File: src/rtl/uart_pkg.sv
// Shared UART types: parity selection, receiver state encoding and a 2-of-3 vote helper.
package uart_pkg;

  typedef enum logic [1:0] {
    PAR_NONE = 2'd0,
    PAR_EVEN = 2'd1,
    PAR_ODD  = 2'd2
  } parity_mode_t;

  typedef enum logic [2:0] {
    IDLE   = 3'd0,
    START  = 3'd1,
    DATA   = 3'd2,
    PARITY = 3'd3,
    STOP   = 3'd4
  } rx_state_t;

  function automatic logic maj3(input logic a, input logic b, input logic c);
    return (a & b) | (a & c) | (b & c);
  endfunction

endpackage

File: src/rtl/sync_2ff.sv
// Two-flop synchroniser for asynchronous pin inputs; RESET_VAL is the level held through reset.
module sync_2ff #(
  parameter logic RESET_VAL = 1'b0
) (
  input  logic clk_in,
  input  logic rst_n_in,
  input  logic d,
  output logic q
);

  logic meta;

  always_ff @(posedge clk_in or negedge rst_n_in) begin
    if (!rst_n_in) begin
      meta <= RESET_VAL;
      q    <= RESET_VAL;
    end else begin
      meta <= d;
      q    <= meta;
    end
  end

endmodule

File: src/rtl/uart_rx_frame.sv
// Parametrised UART frame receiver with start-glitch rejection, optional parity and 1/2 stop bits.
// Define UART_RX_MAJORITY_EN to take a 2-of-3 vote around every sample point.
//
// state  | meaning
// IDLE   | line idle; waits for a falling edge once the line has been seen high (armed)
// START  | verifies the start bit at its mid-point; a high sample is a glitch
// DATA   | samples DATA_SIZE bits, LSB first
// PARITY | samples the parity bit and compares against the received data
// STOP   | samples STOP_BITS stop bits; the last one completes the frame
module uart_rx_frame
  import uart_pkg::*;
#(
  parameter int CLK_BAUD_RATIO = 25,
  parameter int DATA_SIZE      = 8,
  parameter int PARITY_MODE    = 0,
  parameter int STOP_BITS      = 1
) (
  input  logic                 clk_in,
  input  logic                 rst_n_in,
  input  logic                 rx_in,
  output logic [DATA_SIZE-1:0] data_out,
  output logic                 valid_out,
  output logic                 busy_out,
  output logic                 parity_err_out,
  output logic                 frame_err_out
);

  localparam int HALF = CLK_BAUD_RATIO / 2;
  localparam int CW   = $clog2(CLK_BAUD_RATIO);
  localparam int IW   = $clog2(DATA_SIZE);
  localparam logic [CW-1:0] TGT_START = CW'(HALF - 1);
  localparam logic [CW-1:0] TGT_BIT   = CW'(CLK_BAUD_RATIO - 1);
  localparam logic [IW-1:0] LAST_IDX  = IW'(DATA_SIZE - 1);
  localparam logic PAR_EN    = (PARITY_MODE != int'(PAR_NONE));
  localparam logic PAR_INV   = (PARITY_MODE == int'(PAR_ODD));
  localparam logic LAST_STOP = (STOP_BITS == 2);

  rx_state_t state, state_nxt;
  logic [CW-1:0] cnt, tgt;
  logic [IW-1:0] bit_idx;
  logic [DATA_SIZE-1:0] shift;
  logic rx_s, armed, perr, ferr, stop_idx;
  logic at_tgt, smp_evt, smp_bit, start_det;

  sync_2ff #(.RESET_VAL(1'b1)) u_sync (
    .clk_in  (clk_in),
    .rst_n_in(rst_n_in),
    .d       (rx_in),
    .q       (rx_s)
  );

  assign tgt       = (state == START) ? TGT_START : TGT_BIT;
  assign at_tgt    = (state != IDLE) && (cnt == tgt);
  assign start_det = (state == IDLE) && armed && !rx_s;

`ifdef UART_RX_MAJORITY_EN
  // The counter still wraps at target; the vote resolves one cycle later, keeping bit periods intact.
  logic s_early, s_tgt, pend;

  always_ff @(posedge clk_in or negedge rst_n_in) begin
    if (!rst_n_in) begin
      s_early <= 1'b1;
      s_tgt   <= 1'b1;
      pend    <= 1'b0;
    end else begin
      pend <= at_tgt;
      if ((state != IDLE) && (cnt == tgt - CW'(1))) s_early <= rx_s;
      if (at_tgt) s_tgt <= rx_s;
    end
  end

  assign smp_evt = pend;
  assign smp_bit = maj3(s_early, s_tgt, rx_s);
`else
  assign smp_evt = at_tgt;
  assign smp_bit = rx_s;
`endif

  always_ff @(posedge clk_in or negedge rst_n_in) begin
    if (!rst_n_in) state <= IDLE;
    else           state <= state_nxt;
  end

  always_comb begin
    state_nxt = state;
    unique case (state)
      IDLE:    if (start_det) state_nxt = START;
      START:   if (smp_evt) state_nxt = smp_bit ? IDLE : DATA;
      DATA:    if (smp_evt && (bit_idx == LAST_IDX)) state_nxt = PAR_EN ? PARITY : STOP;
      PARITY:  if (smp_evt) state_nxt = STOP;
      STOP:    if (smp_evt && (stop_idx == LAST_STOP)) state_nxt = IDLE;
      default: state_nxt = IDLE;
    endcase
  end

  always_ff @(posedge clk_in or negedge rst_n_in) begin
    if (!rst_n_in) cnt <= '0;
    else if ((state == IDLE) || at_tgt) cnt <= '0;
    else cnt <= cnt + CW'(1);
  end

  always_ff @(posedge clk_in or negedge rst_n_in) begin
    if (!rst_n_in) begin
      data_out       <= '0;
      valid_out      <= 1'b0;
      busy_out       <= 1'b0;
      parity_err_out <= 1'b0;
      frame_err_out  <= 1'b0;
      shift          <= '0;
      bit_idx        <= '0;
      stop_idx       <= 1'b0;
      perr           <= 1'b0;
      ferr           <= 1'b0;
      armed          <= 1'b0;
    end else begin
      valid_out <= 1'b0;
      unique case (state)
        IDLE: begin
          if (rx_s) armed <= 1'b1;
          if (start_det) busy_out <= 1'b1;
        end
        START: begin
          if (smp_evt) begin
            if (smp_bit) begin
              busy_out <= 1'b0;
            end else begin
              bit_idx  <= '0;
              stop_idx <= 1'b0;
              perr     <= 1'b0;
              ferr     <= 1'b0;
            end
          end
        end
        DATA: begin
          if (smp_evt) begin
            shift[bit_idx] <= smp_bit;
            bit_idx        <= bit_idx + IW'(1);
          end
        end
        PARITY: begin
          if (smp_evt) perr <= smp_bit ^ (^shift) ^ PAR_INV;
        end
        STOP: begin
          if (smp_evt) begin
            if (stop_idx == LAST_STOP) begin
              data_out       <= shift;
              parity_err_out <= perr;
              frame_err_out  <= ferr | ~smp_bit;
              valid_out      <= 1'b1;
              busy_out       <= 1'b0;
              // A low final stop (break) must see the line return high before re-arming.
              armed          <= smp_bit;
            end else begin
              ferr     <= ferr | ~smp_bit;
              stop_idx <= 1'b1;
            end
          end
        end
        default: ;
      endcase
    end
  end

endmodule

File: config.mk
export PLATFORM = asap7
export DESIGN_NAME = uart_rx_frame
export DESIGN_NICKNAME = d
export VERILOG_FILES = /design/src/rtl/uart_pkg.sv /design/src/rtl/sync_2ff.sv /design/src/rtl/uart_rx_frame.sv
export SDC_FILE = /design/constraint.sdc
export NUM_CORES = 1
export LEC_CHECK = 0
export BUFFER_PORTS_ARGS = -buffer_cell BUFx3_ASAP7_75t_R
export CAP_MARGIN = 10
export CORE_UTILIZATION = 60
export CORNER = TC
export DETAILED_ROUTE_END_ITERATION = 7
export HOLD_SLACK_MARGIN = 5.0
export MAX_ROUTING_LAYER = M5
export PLACE_DENSITY = 0.81
export SYNTH_ARGS = -nofsm -noshare
export SYNTH_HDL_FRONTEND = slang
export SYNTH_HIERARCHICAL = 1
export SYNTH_MINIMUM_KEEP_SIZE = 0
export SYNTH_SLANG_ARGS = --single-unit
File: constraint.sdc
# times in ps, capacitances in fF
create_clock -name clk_in -period 350 [get_ports clk_in]
set_clock_uncertainty 20 [all_clocks]
set_input_delay 70 -clock clk_in [delete_from_list [all_inputs] [get_ports clk_in]]
set_output_delay 70 -clock clk_in [all_outputs]
set_load 0.5 [all_outputs]
# Yosys cells after proc, flatten, opt, wreduce, memory -nomap -nowiden
# Index checks and enable logic that the tools add are counted.
totals:
  regBits: 37
  inputBits: 3
  word_cells: 105
op_classes:
  addsub: 2
  magnitude_cmp: 2
  n_eq_ne: 18
  n_mux: 39
  bitwise_logic: 4
  reduce_logical: 25
ops:
  columns: ["operator", "count"]
  rows:
  - ["2-to-1 mux 3 bit", 8]
  - ["!= test 2 bit, second input constant", 10]
  - ["2-to-1 mux 1 bit", 19]
  - ["AND reduction 4 bit", 4]
  - ["case mux 3 bit (5 select lines)", 1]
  - ["2-to-1 mux 5 bit", 2]
  - ["AND reduction 5 bit", 2]
  - ["bitwise mux 8 bit", 1]
  - ["case mux 1 bit (2 select lines)", 4]
  - ["nonzero test 2 bit", 4]
  - ["parity 8 bit", 1]
  - ["== test 3 x 2 -> 1 bit, second input constant", 2]
  - ["== test 3 bit, second input constant", 2]
  - ["logical AND 1 bit", 6]
  - ["case mux 3 bit (2 select lines)", 1]
  - ["AND reduction 6 bit", 1]
  - ["nonzero test 3 bit", 2]
  - ["adder 5 x 1 -> 5 bit, second input constant", 1]
  - ["== test 5 bit", 1]
  - ["< comparator 3 x 4 -> 1 bit, second input constant", 1]
  - ["!= test 2 x 1 -> 1 bit, second input constant", 2]
  - ["adder 3 x 1 -> 3 bit, second input constant", 1]
  - ["demux 1 bit (select 3 bit)", 1]
  - ["== test 3 x 1 -> 1 bit, second input constant", 1]
  - ["other kinds (11)", 12]

# Longest topological paths before layout
# Gate-level depths: netlist of run 1.
logic_depth:
  word_depth: 7
  depth_mapped: 8
  ltp_nobuf: 6

# Hierarchy
# The synthesis of run 1 kept the hierarchy.
by_module_without_submodules:
  columns: ["mod", "instances", "cells_each", "area_per_inst_um2"]
  rows:
  - ["uart_rx_frame", 1, 186, 27.498]
  - ["sync_2ff", 1, 5, 0.948]

# Worst setup path before layout of run 1
# No wires, ideal clock.
synth_timing:
  kind: "reg2reg"
  startpoint: "register cnt[1]"
  endpoint: "register data_out[6]"
  setup_time_ps: 18.8
  arrival_time_ps: 245.1
  t_required_ps: 311.2
  path_slack_ps: 66.2
  stages_incl_launch_ff: 7
  path_buffers: 1
  synth_period_minus_slack_ps: 283.8
  cell_sequence: "DFFASRHQNx1 > AND5x2 > NAND2x1 > INVx2 > BUFx6f > NAND2x1 > OA21x2"
synth_between:
  elab_chain_cells: 3
synth_rtl:
  columns: ["element", "line", "rtl"]
  rows:
  - ["start: declaration", "uart_rx_frame.sv:39", "logic [CW-1:0] cnt, tgt;"]
  - ["start signal: assignment", "uart_rx_frame.sv:99", "else cnt <= cnt + CW'(1);"]
  - ["== test 5 bit", "uart_rx_frame.sv:53", "assign at_tgt = (state != IDLE) && (cnt == tgt);"]
  - ["logical AND 1 bit", "uart_rx_frame.sv:53", null]
  - ["AND reduction 3 bit (no line)", null, null]
  - ["end signal: assignment", "uart_rx_frame.sv:146", "data_out <= shift;"]
  - ["end: declaration", "uart_rx_frame.sv:21", "output logic [DATA_SIZE-1:0] data_out,"]
# No other way between the ends.
# A chain may end at the register's enable or synchronous reset.

# Worst setup path in the final report of run 1
layout_timing:
  startpoint: "register state[0]"
  endpoint: "register perr"
layout_between:
  elab_chain_cells: 6
  word_cells_on_any_way: 12
  cone_classes: "6 x eq/ne; 2 x mux; 4 x reduce/logical"
layout_rtl:
  columns: ["element", "line", "rtl"]
  rows:
  - ["start: declaration", "uart_rx_frame.sv:38", "rx_state_t state, state_nxt;"]
  - ["start signal: assignment", "uart_rx_frame.sv:81", "else state <= state_nxt;"]
  - ["== test 3 x 1 -> 1 bit", "uart_rx_frame.sv:52, uart_rx_frame.sv:117", null]
  - ["2-to-1 mux 5 bit", "uart_rx_frame.sv:52", "assign tgt = (state == START) ? TGT_START : TGT_BIT;"]
  - ["== test 5 bit", "uart_rx_frame.sv:53", null]
  - ["logical AND 1 bit", "uart_rx_frame.sv:53", null]
  - ["!= test 2 bit (no line)", null, null]
  - ["AND reduction 4 bit (no line)", null, null]
  - ["end signal: assignment", "uart_rx_frame.sv:141", "if (smp_evt) perr <= smp_bit ^ (^shift) ^ PAR_INV;"]
  - ["end: declaration", "uart_rx_frame.sv:42", "logic rx_s, armed, perr, ferr, stop_idx;"]
# Parallel ways exist; a longest one is shown, timed or not.

==> results of run 1 <==
## flip-flops by register name, summed over array words and instances, names as in the netlist
signal          flops
parity_err_out      1
armed               1
busy_out            1
state               3
ferr                1
valid_out           1
cnt                 5
u_sync/meta         1
bit_idx             3
data_out            8
perr                1
u_sync/q            1
frame_err_out       1
shift               8
## area by class of cell
class / count / area share [%]
Clock buffer: 8 / 2.09
Inverter: 29 / 4.19
Multi-Input combinational cell: 116 / 38.2
Sequential cell: 36 / 41.7
Tap cell: 50 / 4.46
Tie cell: 36 / 4.81
Timing Repair Buffer: 17 / 4.50
## worst max-delay path, stage by stage (launching register included)
cell and delay (ps):
DFFASRHQNx1 99, INVx3 24, AND5x2 47, AOI22x1 32
OR4x1 45, AO32x1 30
## cell usage in the layout (no fill, tap or decap), types with 2 or more instances in the layout
cell type     n
DFFASRHQNx1  36
TIEHIx1      36
INVx1        25
BUFx3        16
NAND2x1      15
AND3x1       13
AND2x2       11
AO21x1       11
OAI21x1      10
OA21x2        9
OR3x1         8
BUFx2         8
XNOR2x2       7
OR2x2         5
AND4x1        4
AO32x1        4
INVx3         3
XOR2x2        3
AO21x2        3
AND5x2        2
NOR2x1        2
AOI21x1       2
## logic make-up (layout without fill, tap and decap cells)
| logic type | Yosys count | after routing |
|---|---|---|
| simple gates | 64 | 64 |
| compound gates | 41 | 41 |
| buf+inv | 37 | 54 |
| flops | 36 | 36 |
| xor+xnor | 11 | 11 |
| other cells | 2 | 36 |
## layer usage
metal / global-route usage, % / share of wire [%] / vias up / routed length [um]
M1: - / - / 684 / -
M2: 16.7 / 38 / 977 / 164
M3: 14.5 / 50 / 94 / 214
M4: 2.70 / 9.8 / 12 / 42
M5: 2.10 / 1.9 / 0 / 8
M6: - / 0 / 0 / 0
M7: - / 0 / - / 0
## metrics by stage
stage	setup slack (ps)	hold slack (ps)	total power [mW]
after floorplan	66.2	23.3	0.195
after global placement	54.8	32.6	0.202
after detailed placement	53.2	32.8	0.203
after CTS	48.4	6.62	0.268
after global routing	38.2	5.89	0.277
final	45.5	5.55	0.268
## repair_timing
item / in CTS / in global routing
hold buffers: 1 / 0
resized for setup: 0 / 0
endpoints found under the hold margin: 1 / 0
## worst min path at each step
stage	startpoint	endpoint	slack (ps)	cells past startpoint
after global routing	rst_n_in	data_out[6]	6	1
final	rst_n_in	valid_out	6	1
after floorplan	rst_n_in	u_sync/meta	23	0
after detailed placement	u_sync/meta	u_sync/q	33	1
after global placement	u_sync/meta	u_sync/q	33	1
after CTS	rst_n_in	valid_out	7	1
## where the power goes
| group | switching, mW | total (mW) | internal (mW) |
|---|---|---|---|
| clock network | 0.0369 | 0.0665 | 0.0296 |
| registers | 0.0215 | 0.120 | 0.0988 |
| logic | 0.0409 | 0.0810 | 0.0401 |
| total | 0.0993 | 0.268 | 0.168 |
==> results by group, run 1 <==
Synthesis
  – Avg Cell Area, Syn: 0.149 um^2
  – Warnings, synthesis: 33
  – Post-synth top area share: roughly 48%
  – Most frequent cell after synthesis: DFFASRHQNx1
  – XOR/XNOR share of the synthesized area: 6.25%
  – Largest family of logic cells by synthesized area: simple AND/OR/NAND/NOR gates
  – Adder-Cell Fraction of Synth Area: 0%
  – Syn Inst Count: approximately 190
  – Area leader, netlist: DFFASRHQNx1
  – Main synth FF type: DFFASRHQNx1
  – Async S/R FF share, synth: 100%
  – Netlist cell types: 31
  – Synth area leaders: DFFASRHQNx1 (48%), NAND2x1 (4.6%), OAI21x1 (4.1%), AND3x1 (4.0%), XNOR2x2 (3.9%)
  – Post-Syn Area: 28.4 um^2
  – Post-synthesis sequential area ratio: 48.0%
  – #FFs+latches synth: 36
  – Simple-gate share of the synthesized area: 22.6%
  – Fraction of the mapped netlist area in compound gates: 15.2%
  – Post-synth top cells: DFFASRHQNx1 (36), INVx1 (25), NAND2x1 (15)

Route
  – DRT Pass-1 Iters: 2
  – WL per Instance: 1.47 um
  – Drt total wl: 429 um
  – DRC violations left: 0
  – Via/cell ratio: 6.05
  – Post-DRT Antenna Nets: 0
  – DRT iter0 DRCs: 44
  – Detailed-route via count: 1,767

GRT
  – GRT overflow: 0
  – Global Route Usage Sum: 9.58%
  – Largest net degree at the start of global routing: 37
  – Global-route wire length before repair: 734 um
  – Vias in the first global route: ~1,700

Critical path
  – Worst Setup End Kind: flop
  – Worst r2r path cells: 5
  – Critical Path End: perr
  – Critical path required time: 377 ps
  – CP startpoint: state[0]
  – Crit path max fanout: 9
  – Setup crit start kind: flop
  – Reg2Reg Setup Slack: 45 ps
  – R2R Path Start: state[0]
  – RR Endpoint: perr
  – Arr. time, crit path: 331 ps
  – Setup Crit Path Kind: reg2reg

Clocking
  – CTS sink count: 36
  – CTS tree: built
  – Clock Latency Late Sink: 51 ps
  – Post-CTS Setup Bufs: 0
  – Clock transition at path regs: 31 ps
  – CTS root buffer: BUFx2
  – H-tree levels: 2
  – Max Root-Sink Buffers: 2
  – CTS Buf Count: 5

Flow run
  – Max-Cap Viols: 0

Power
  – Power Dens Cells: around 8200 nW/um^2
  – VDD IR max: 2.25 mV
  – P_leak: around 25 nW

Finish
  – Share of layout cells above drive strength 1: 29.8%
  – Post-layout util: 70.7%
  – Fillcell total: 239
  – Multi-input logic area: around 13 um^2
  – N_diodes: 0
  – Non-Filler Instances: between 200 and 300
  – Final Cell Area: 32.7 um^2
  – Final #Nets: between 200 and 250
  – Area grow syn2layout: 15.0%
  – Register area: 13.6 um^2

Place
  – GPL Wtd Cong: 0.524
  – Placed Area: 32.0 um^2
  – DP HPWL: roughly 320 um
  – Placed insts: 283
  – Port Buf Inserts: 14

STA
  – Final setup viols: 0
  – Tcrit/Tclk final: 87.0%
  – RSZ-0062 raised after global routing: false
  – Tmin final: 305 ps
  – Max-slew headroom: 66.3%
  – Fmax: 3.28 GHz
  – Worst-Margin Slew: 108 ps
  – Max-slew violations: 0
  – Final hold violations: 0
  – Fin Setup TNS: 0 ps

Floorplanning
  – Die ar.: 78.9 um^2
  – # IOs: 15
  – Starting Density: 61.5%
  – Die Width: 8.89 um
  – Die H: between 8 and 9 um
  – Placeable core area: 46.3 um^2
  – Rows: 25

Min path
  – Hold Crit Class: in2async

Outcome
  – Outcome: complete, no violations
No activity file was read; power rests on OpenSTA's default activity.
==> run 2: changes to the inputs <==
- SYNTH_HIERARCHICAL: 1 -> unset
- SYNTH_MINIMUM_KEEP_SIZE: 0 -> unset
- clock period: 350 -> 370 ps (I/O delays scaled with it)
==> results by group, run 2 <==
Clocking
  – CTS root buffer: BUFx2
  – CTS tree: built
  – Clock Latency Late Sink: 54 ps (+2 ps)
  – H-tree levels: 2 (unchanged)
  – Max Root-Sink Buffers: 2 (unchanged)
  – CTS Buf Count: 5 (unchanged)
  – Clock transition at path regs: 35 ps (+4 ps)
  – CTS resizes: 0 (unchanged)
  – CTS sink count: 36 (unchanged)

Route
  – WL per Instance: 1.45 um (-1.3%)
  – Via/cell ratio: 6.31 (+4.2%)
  – DRC violations left: 0 (unchanged)
  – M2 Wirelength: 163 um (-0.61%)
  – Drt total wl: 425 um (-0.93%)
  – DRT iter0 DRCs: 26 (-41%)
  – DRT Pass-1 Iters: 2 (unchanged)
  – Post-DRT Antenna Nets: 0 (unchanged)
  – Routed length on M3: 208 um (-2.8%)
  – M4 wire len: 45 um (+7.1%)
  – Detailed-route via count: 1,848 (+4.6%)

Floorplanning
  – Rows: 25 (unchanged)
  – Die ar.: 79.9 um^2 (+1.2%)
  – Die Width: 8.94 um (+0.60%)
  – Die H: 8.94 um (+0.60%)
  – Placeable core area: 46.7 um^2 (+0.79%)
  – Starting Density: 61.9% (+0.46 points)
  – # IOs: 15 (unchanged)

STA
  – Fin Setup TNS: 0 ps (unchanged)
  – Max-slew violations: 0 (unchanged)
  – Tcrit/Tclk final: 81.9% (-5.1 points)
  – Tmin final: 303 ps (-1.54 ps)
  – Max-slew headroom: 67.0% (+0.72 points)
  – Final setup viols: 0 (unchanged)
  – Worst-Margin Slew: 106 ps (-2.30 ps)
  – Fmax: 3.30 GHz (+0.51%)
  – Final hold violations: 0 (unchanged)
  – RSZ-0062 raised after global routing: false

Place
  – DP HPWL: 314 um (-2.4%)
  – GPL Wtd Cong: 0.542 (+3.5%)
  – Placed insts: 284 (+0.35%)
  – Placed Area: 32.3 um^2 (+1.0%)
  – Port Buf Inserts: 14 (unchanged)

Power
  – P_leak: 24.3 nW (-0.66%)
  – Power Dens Cells: 9060 nW/um^2 (+11%)
  – Tot Pwr: 300 uW (+12%)
  – VDD IR max: 2.09 mV (-7.2%)

GRT
  – Vias in the first global route: 1,631 (-1.3%)
  – Global Route Usage Sum: 9.44% (-0.13 points)
  – GRT overflow: 0 (unchanged)
  – Global-route wire length before repair: 728 um (-0.82%)
  – Largest net degree at the start of global routing: 37 (unchanged)

Critical path
  – Arr. time, crit path: 320 ps (-12 ps)
  – Worst Setup End Kind: flop
  – Critical path required time: 387 ps (+10 ps)
  – Setup Crit Path Kind: reg2reg
  – Setup crit start kind: flop
  – Crit path max fanout: 9 (unchanged)

Finish
  – Fillcell total: 258 (+7.9%)
  – Register area: 13.6 um^2 (unchanged)
  – Non-Filler Instances: 293 (+0.34%)
  – N_diodes: 0 (unchanged)
  – Share of layout cells above drive strength 1: 29.6% (-0.12 points)
  – Area grow syn2layout: 14.5%
  – Multi-input logic area: 13.2 um^2 (+5.2%)
  – Final #Nets: 245 (+0.41%)
  – Largest registers: data_out: 8 flops, shift: 8 flops, cnt: 5 flops
  – Commonest cells after routing, fill and taps aside: DFFASRHQNx1 (36), TIEHIx1 (36), INVx1 (23)
  – Final Cell Area: 33.1 um^2 (+1.1%)

Synthesis
  – Post-synthesis sequential area ratio: 47.2% (-0.73 points)
  – Post-synth top cells: DFFASRHQNx1 (36), INVx1 (23), NAND2x1 (18)
  – Area leader, netlist: DFFASRHQNx1
  – Async S/R FF share, synth: 100% (unchanged)
  – Most frequent cell after synthesis: DFFASRHQNx1
  – Post-Syn Area: 28.9 um^2 (+1.5%)
  – Avg Cell Area, Syn: 0.150 um^2 (+1.0%)
  – Synth area leaders: DFFASRHQNx1 (47%), NAND2x1 (5.5%), OA21x2 (5.3%), XNOR2x2 (5.0%), AOI21x1 (4.0%)
  – Main synth FF type: DFFASRHQNx1
  – #FFs+latches synth: 36 (unchanged)
  – Post-synth top area share: 47.2% (-0.73 points)
  – Syn Inst Count: 192 (+0.52%)
  – Netlist cell types: 33 (+6.5%)
  – Warnings, synthesis: 1 (-97%)

Outcome
  – Outcome: complete, no violations

Flow run
  – Max-Cap Viols: 0 (unchanged)

Min path
  – Hold Crit Class: in2async
==> run 2: final timing paths <==
check                                  from     endpoint  slack, ps  cells after the start
worst max register to register     state[1]   bit_idx[1]         67                      5
max in group asynchronous          rst_n_in     u_sync.q        268                      1
worst min register to register  u_sync.meta     u_sync.q         27                      1
worst max-delay path               state[1]   bit_idx[1]         67                      5
worst min-delay path               rst_n_in     shift[4]          9                      1
min in group clk_in                   rx_in  u_sync.meta         10                      2
==> run 2: repair_timing <==
action,4_1_cts,5_1_grt
endpoints found under the hold margin,1,0
hold buffers,1,0
setup buffers,0,0
==> run 2: logic make-up (layout without fill, tap and decap cells) <==
kind of cell | Yosys count | in the layout | share of synthesized area (%)
AND/OR/NAND/NOR | 72 | 72 | 24.0
AO/OA/AOI/OAI | 39 | 39 | 15.4
flip-flops | 36 | 36 | 47.2
buffers and inverters | 33 | 49 | 7.02
XOR/XNOR | 11 | 11 | 6.11
other | 1 | 36 | 0.151
==> run 2: metal layers <==
metal	part of all wire (%)	GRT usage [%]	vias up
M3	49	14.1	108
M6	0	-	0
M7	0	-	-
M2	38	16.6	1016
M1	-	-	713
M5	2.1	2.09	0
M4	11	2.73	11
==> run 2: final cells by class <==
class                   instances  area share, %
clock buffers                   7           1.94
clock inverters                 1          0.220
inverters                      25           3.44
multi-input cells             122           39.8
repair buffers                 16           4.19
well taps                      50           4.41
flip-flops and latches         36           41.3
tie cells                      36           4.76
==> run 2: power breakdown <==
part	leakage (nW)	switching (mW)	internal [mW]
Clock	0.793	0.0375	0.0287
Sequential	5.44	0.0230	0.0958
Combinational	18.1	0.0566	0.0580
==> run 2: worst max-delay path, cell delays in order (launching register included) <==
cell         delay (ps)
DFFASRHQNx1          92
INVx2                28
AND3x1               42
AND3x1               48
XNOR2x2              43
NOR2x1               11
==> run 2: stage by stage <==
step / hold WS [ps] / setup slack [ps] / util, %
finish: 9.33 / 67.0 / 70.9
global route: 6.47 / 59.6 / 70.9
CTS: 9.46 / 69.7 / 70.9
detailed placement: 29.0 / 74.4 / 69.2
global placement: 28.7 / 77.8 / 69.2
floorplan: 26.6 / 97.0 / -
==> run 3: changes to the inputs <==
- clock period: 370 -> 300 ps (I/O delays scaled with it)
==> results by group, run 3 (same netlist as run 2, synthesis figures left out) <==
Critical path
  – R2R Path Start: state[0]
  – Worst Setup End Kind: flop
  – CP startpoint: state[0]
  – Worst r2r path cells: 5 (unchanged)
  – Setup crit start kind: flop
  – Critical path required time: 318 ps (-69 ps)
  – Setup Crit Path Kind: reg2reg
  – Crit path max fanout: 7 (-2)
  – Arr. time, crit path: 311 ps (-9 ps)

Finish
  – Commonest cells after routing, fill and taps aside: DFFASRHQNx1 (36), TIEHIx1 (36), INVx1 (23), BUFx3 (23), NAND2x1 (18)
  – Non-Filler Instances: 304 (+3.8%)
  – Final #Nets: 256 (+4.5%)
  – Share of layout cells above drive strength 1: 32.7% (+3.0 points)
  – Largest registers: data_out: 8 flops, shift: 8 flops, cnt: 5 flops
  – Area grow syn2layout: 18.2%
  – N_diodes: 0 (unchanged)
  – Post-layout util: 73.2% (+2.3 points)

STA
  – Final worst slack: 7.01 ps (-60.0 ps)
  – Fmax: 3.41 GHz (+3.4%)
  – Final hold violations: 0 (unchanged)
  – Max-slew headroom: 63.2% (-3.8 points)
  – Tcrit/Tclk final: 97.7% (+16 points)
  – Final setup viols: 0 (unchanged)
  – Fin Setup TNS: 0 ps (unchanged)
  – Tmin final: 293 ps (-10.0 ps)
  – Max-slew violations: 0 (unchanged)
  – Worst-Margin Slew: 118 ps (+12.2 ps)
  – RSZ-0062 raised after global routing: false

GRT
  – Largest net degree at the start of global routing: 37 (unchanged)
  – Global-route wire length before repair: 756 um (+3.8%)
  – Global Route Usage Sum: 9.97% (+0.53 points)
  – GRT overflow: 0 (unchanged)
  – Vias in the first global route: 1,655 (+1.5%)

Clocking
  – CTS tree: built
  – Clock transition at path regs: 32 ps (-3 ps)
  – CTS root buffer: BUFx2
  – Max Root-Sink Buffers: 2 (unchanged)
  – CTS resizes: 0 (unchanged)
  – H-tree levels: 2 (unchanged)
  – CTS Buf Count: 5 (unchanged)
  – CTS sink count: 36 (unchanged)
  – Clock Latency Late Sink: 54 ps (about the same)

Place
  – Placed insts: 293 (+3.2%)
  – Port Buf Inserts: 14 (unchanged)
  – GPL Wtd Cong: 0.552 (+1.9%)
  – Pre-CTS WS: 15.5 ps (-58.8 ps)
  – DP HPWL: 341 um (+8.8%)

Power
  – VDD IR max: 2.73 mV (+31%)
  – Power Dens Cells: 11,300 nW/um^2 (+25%)
  – P_leak: 26.3 nW (+8.1%)

Route
  – Drt total wl: 457 um (+7.5%)
  – Top layer in use: M5
  – Via/cell ratio: 6.23 (-1.2%)
  – DRT iter0 DRCs: 11 (-58%)
  – DRC violations left: 0 (unchanged)
  – M2 Wirelength: 180 um (+10%)
  – WL per Instance: 1.50 um (+3.6%)
  – M4 wire len: 39 um (-13%)
  – DRT Pass-1 Iters: 2 (unchanged)
  – Post-DRT Antenna Nets: 0 (unchanged)
  – Detailed-route via count: 1,894 (+2.5%)
  – Routed length on M3: 226 um (+8.7%)

Floorplanning
  – Die ar.: 79.9 um^2 (unchanged)
  – Starting Density: 61.9% (unchanged)
  – Rows: 25 (unchanged)
  – Die Width: 8.94 um (unchanged)
  – Placeable core area: 46.7 um^2 (unchanged)
  – Die H: 8.94 um (unchanged)
  – # IOs: 15 (unchanged)

Outcome
  – Outcome: complete, no violations

Flow run
  – Max-Cap Viols: 0 (unchanged)

Min path
  – Hold Crit Class: in2async
[run 3: worst max-delay path, stage by stage (launching register included)]
cell	delay (ps)
DFFASRHQNx1	88
INVx3	26
AND5x2	47
AO22x2	34
AND5x1	44
OR3x2	19
[run 3: per-stage QoR]
stage                     hold WS, ps  cell area [um^2]  power (mW)
after floorplan                  13.3              30.4       0.280
after CTS                        10.9              34.1       0.386
final                            5.37              34.1       0.386
after global placement           29.3              33.1       0.298
after global routing             7.64              34.1       0.400
after detailed placement         28.6              33.1       0.299
[run 3: final timing paths]
| path | slack [ps] | to |
|---|---|---|
| min in group clk_in | 14 | u_sync.meta |
| worst max-delay path | 7 | bit_idx[2] |
| worst min-delay path | 5 | cnt[0] |
| max in group asynchronous | 185 | u_sync.meta |
| worst min register to register | 27 | u_sync.q |
| worst max register to register | 7 | bit_idx[2] |
[run 3: cell type report]
type	count	area, um^2
Multi-Input combinational cell	122	13.2
Clock buffer	7	0.714
Sequential cell	36	13.6
Tap cell	50	1.46
Tie cell	36	1.57
Inverter	25	1.14
Timing Repair Buffer	27	2.38
Fill cell	230	12.5
Clock inverter	1	0.0729
[run 3: power by group]
group | switching (mW) | total (mW) | internal [mW]
clock | 0.0476 | 0.0881 | 0.0405
combinational | 0.0761 | 0.155 | 0.0792
sequential | 0.0243 | 0.142 | 0.118
[run 3: what timing repair did]
item / CTS / global route
hold buffers: 3 / 0
endpoints found under the setup margin: 0 / 0
endpoints found under the hold margin: 35 / 0
setup buffers: 0 / 0
[run 3: routing by layer]
layer,up-vias,track usage [%]
M1,735,-
M7,-,-
M4,15,2.57
M2,1046,17.4
M3,98,14.9
M6,0,-
M5,0,2.69
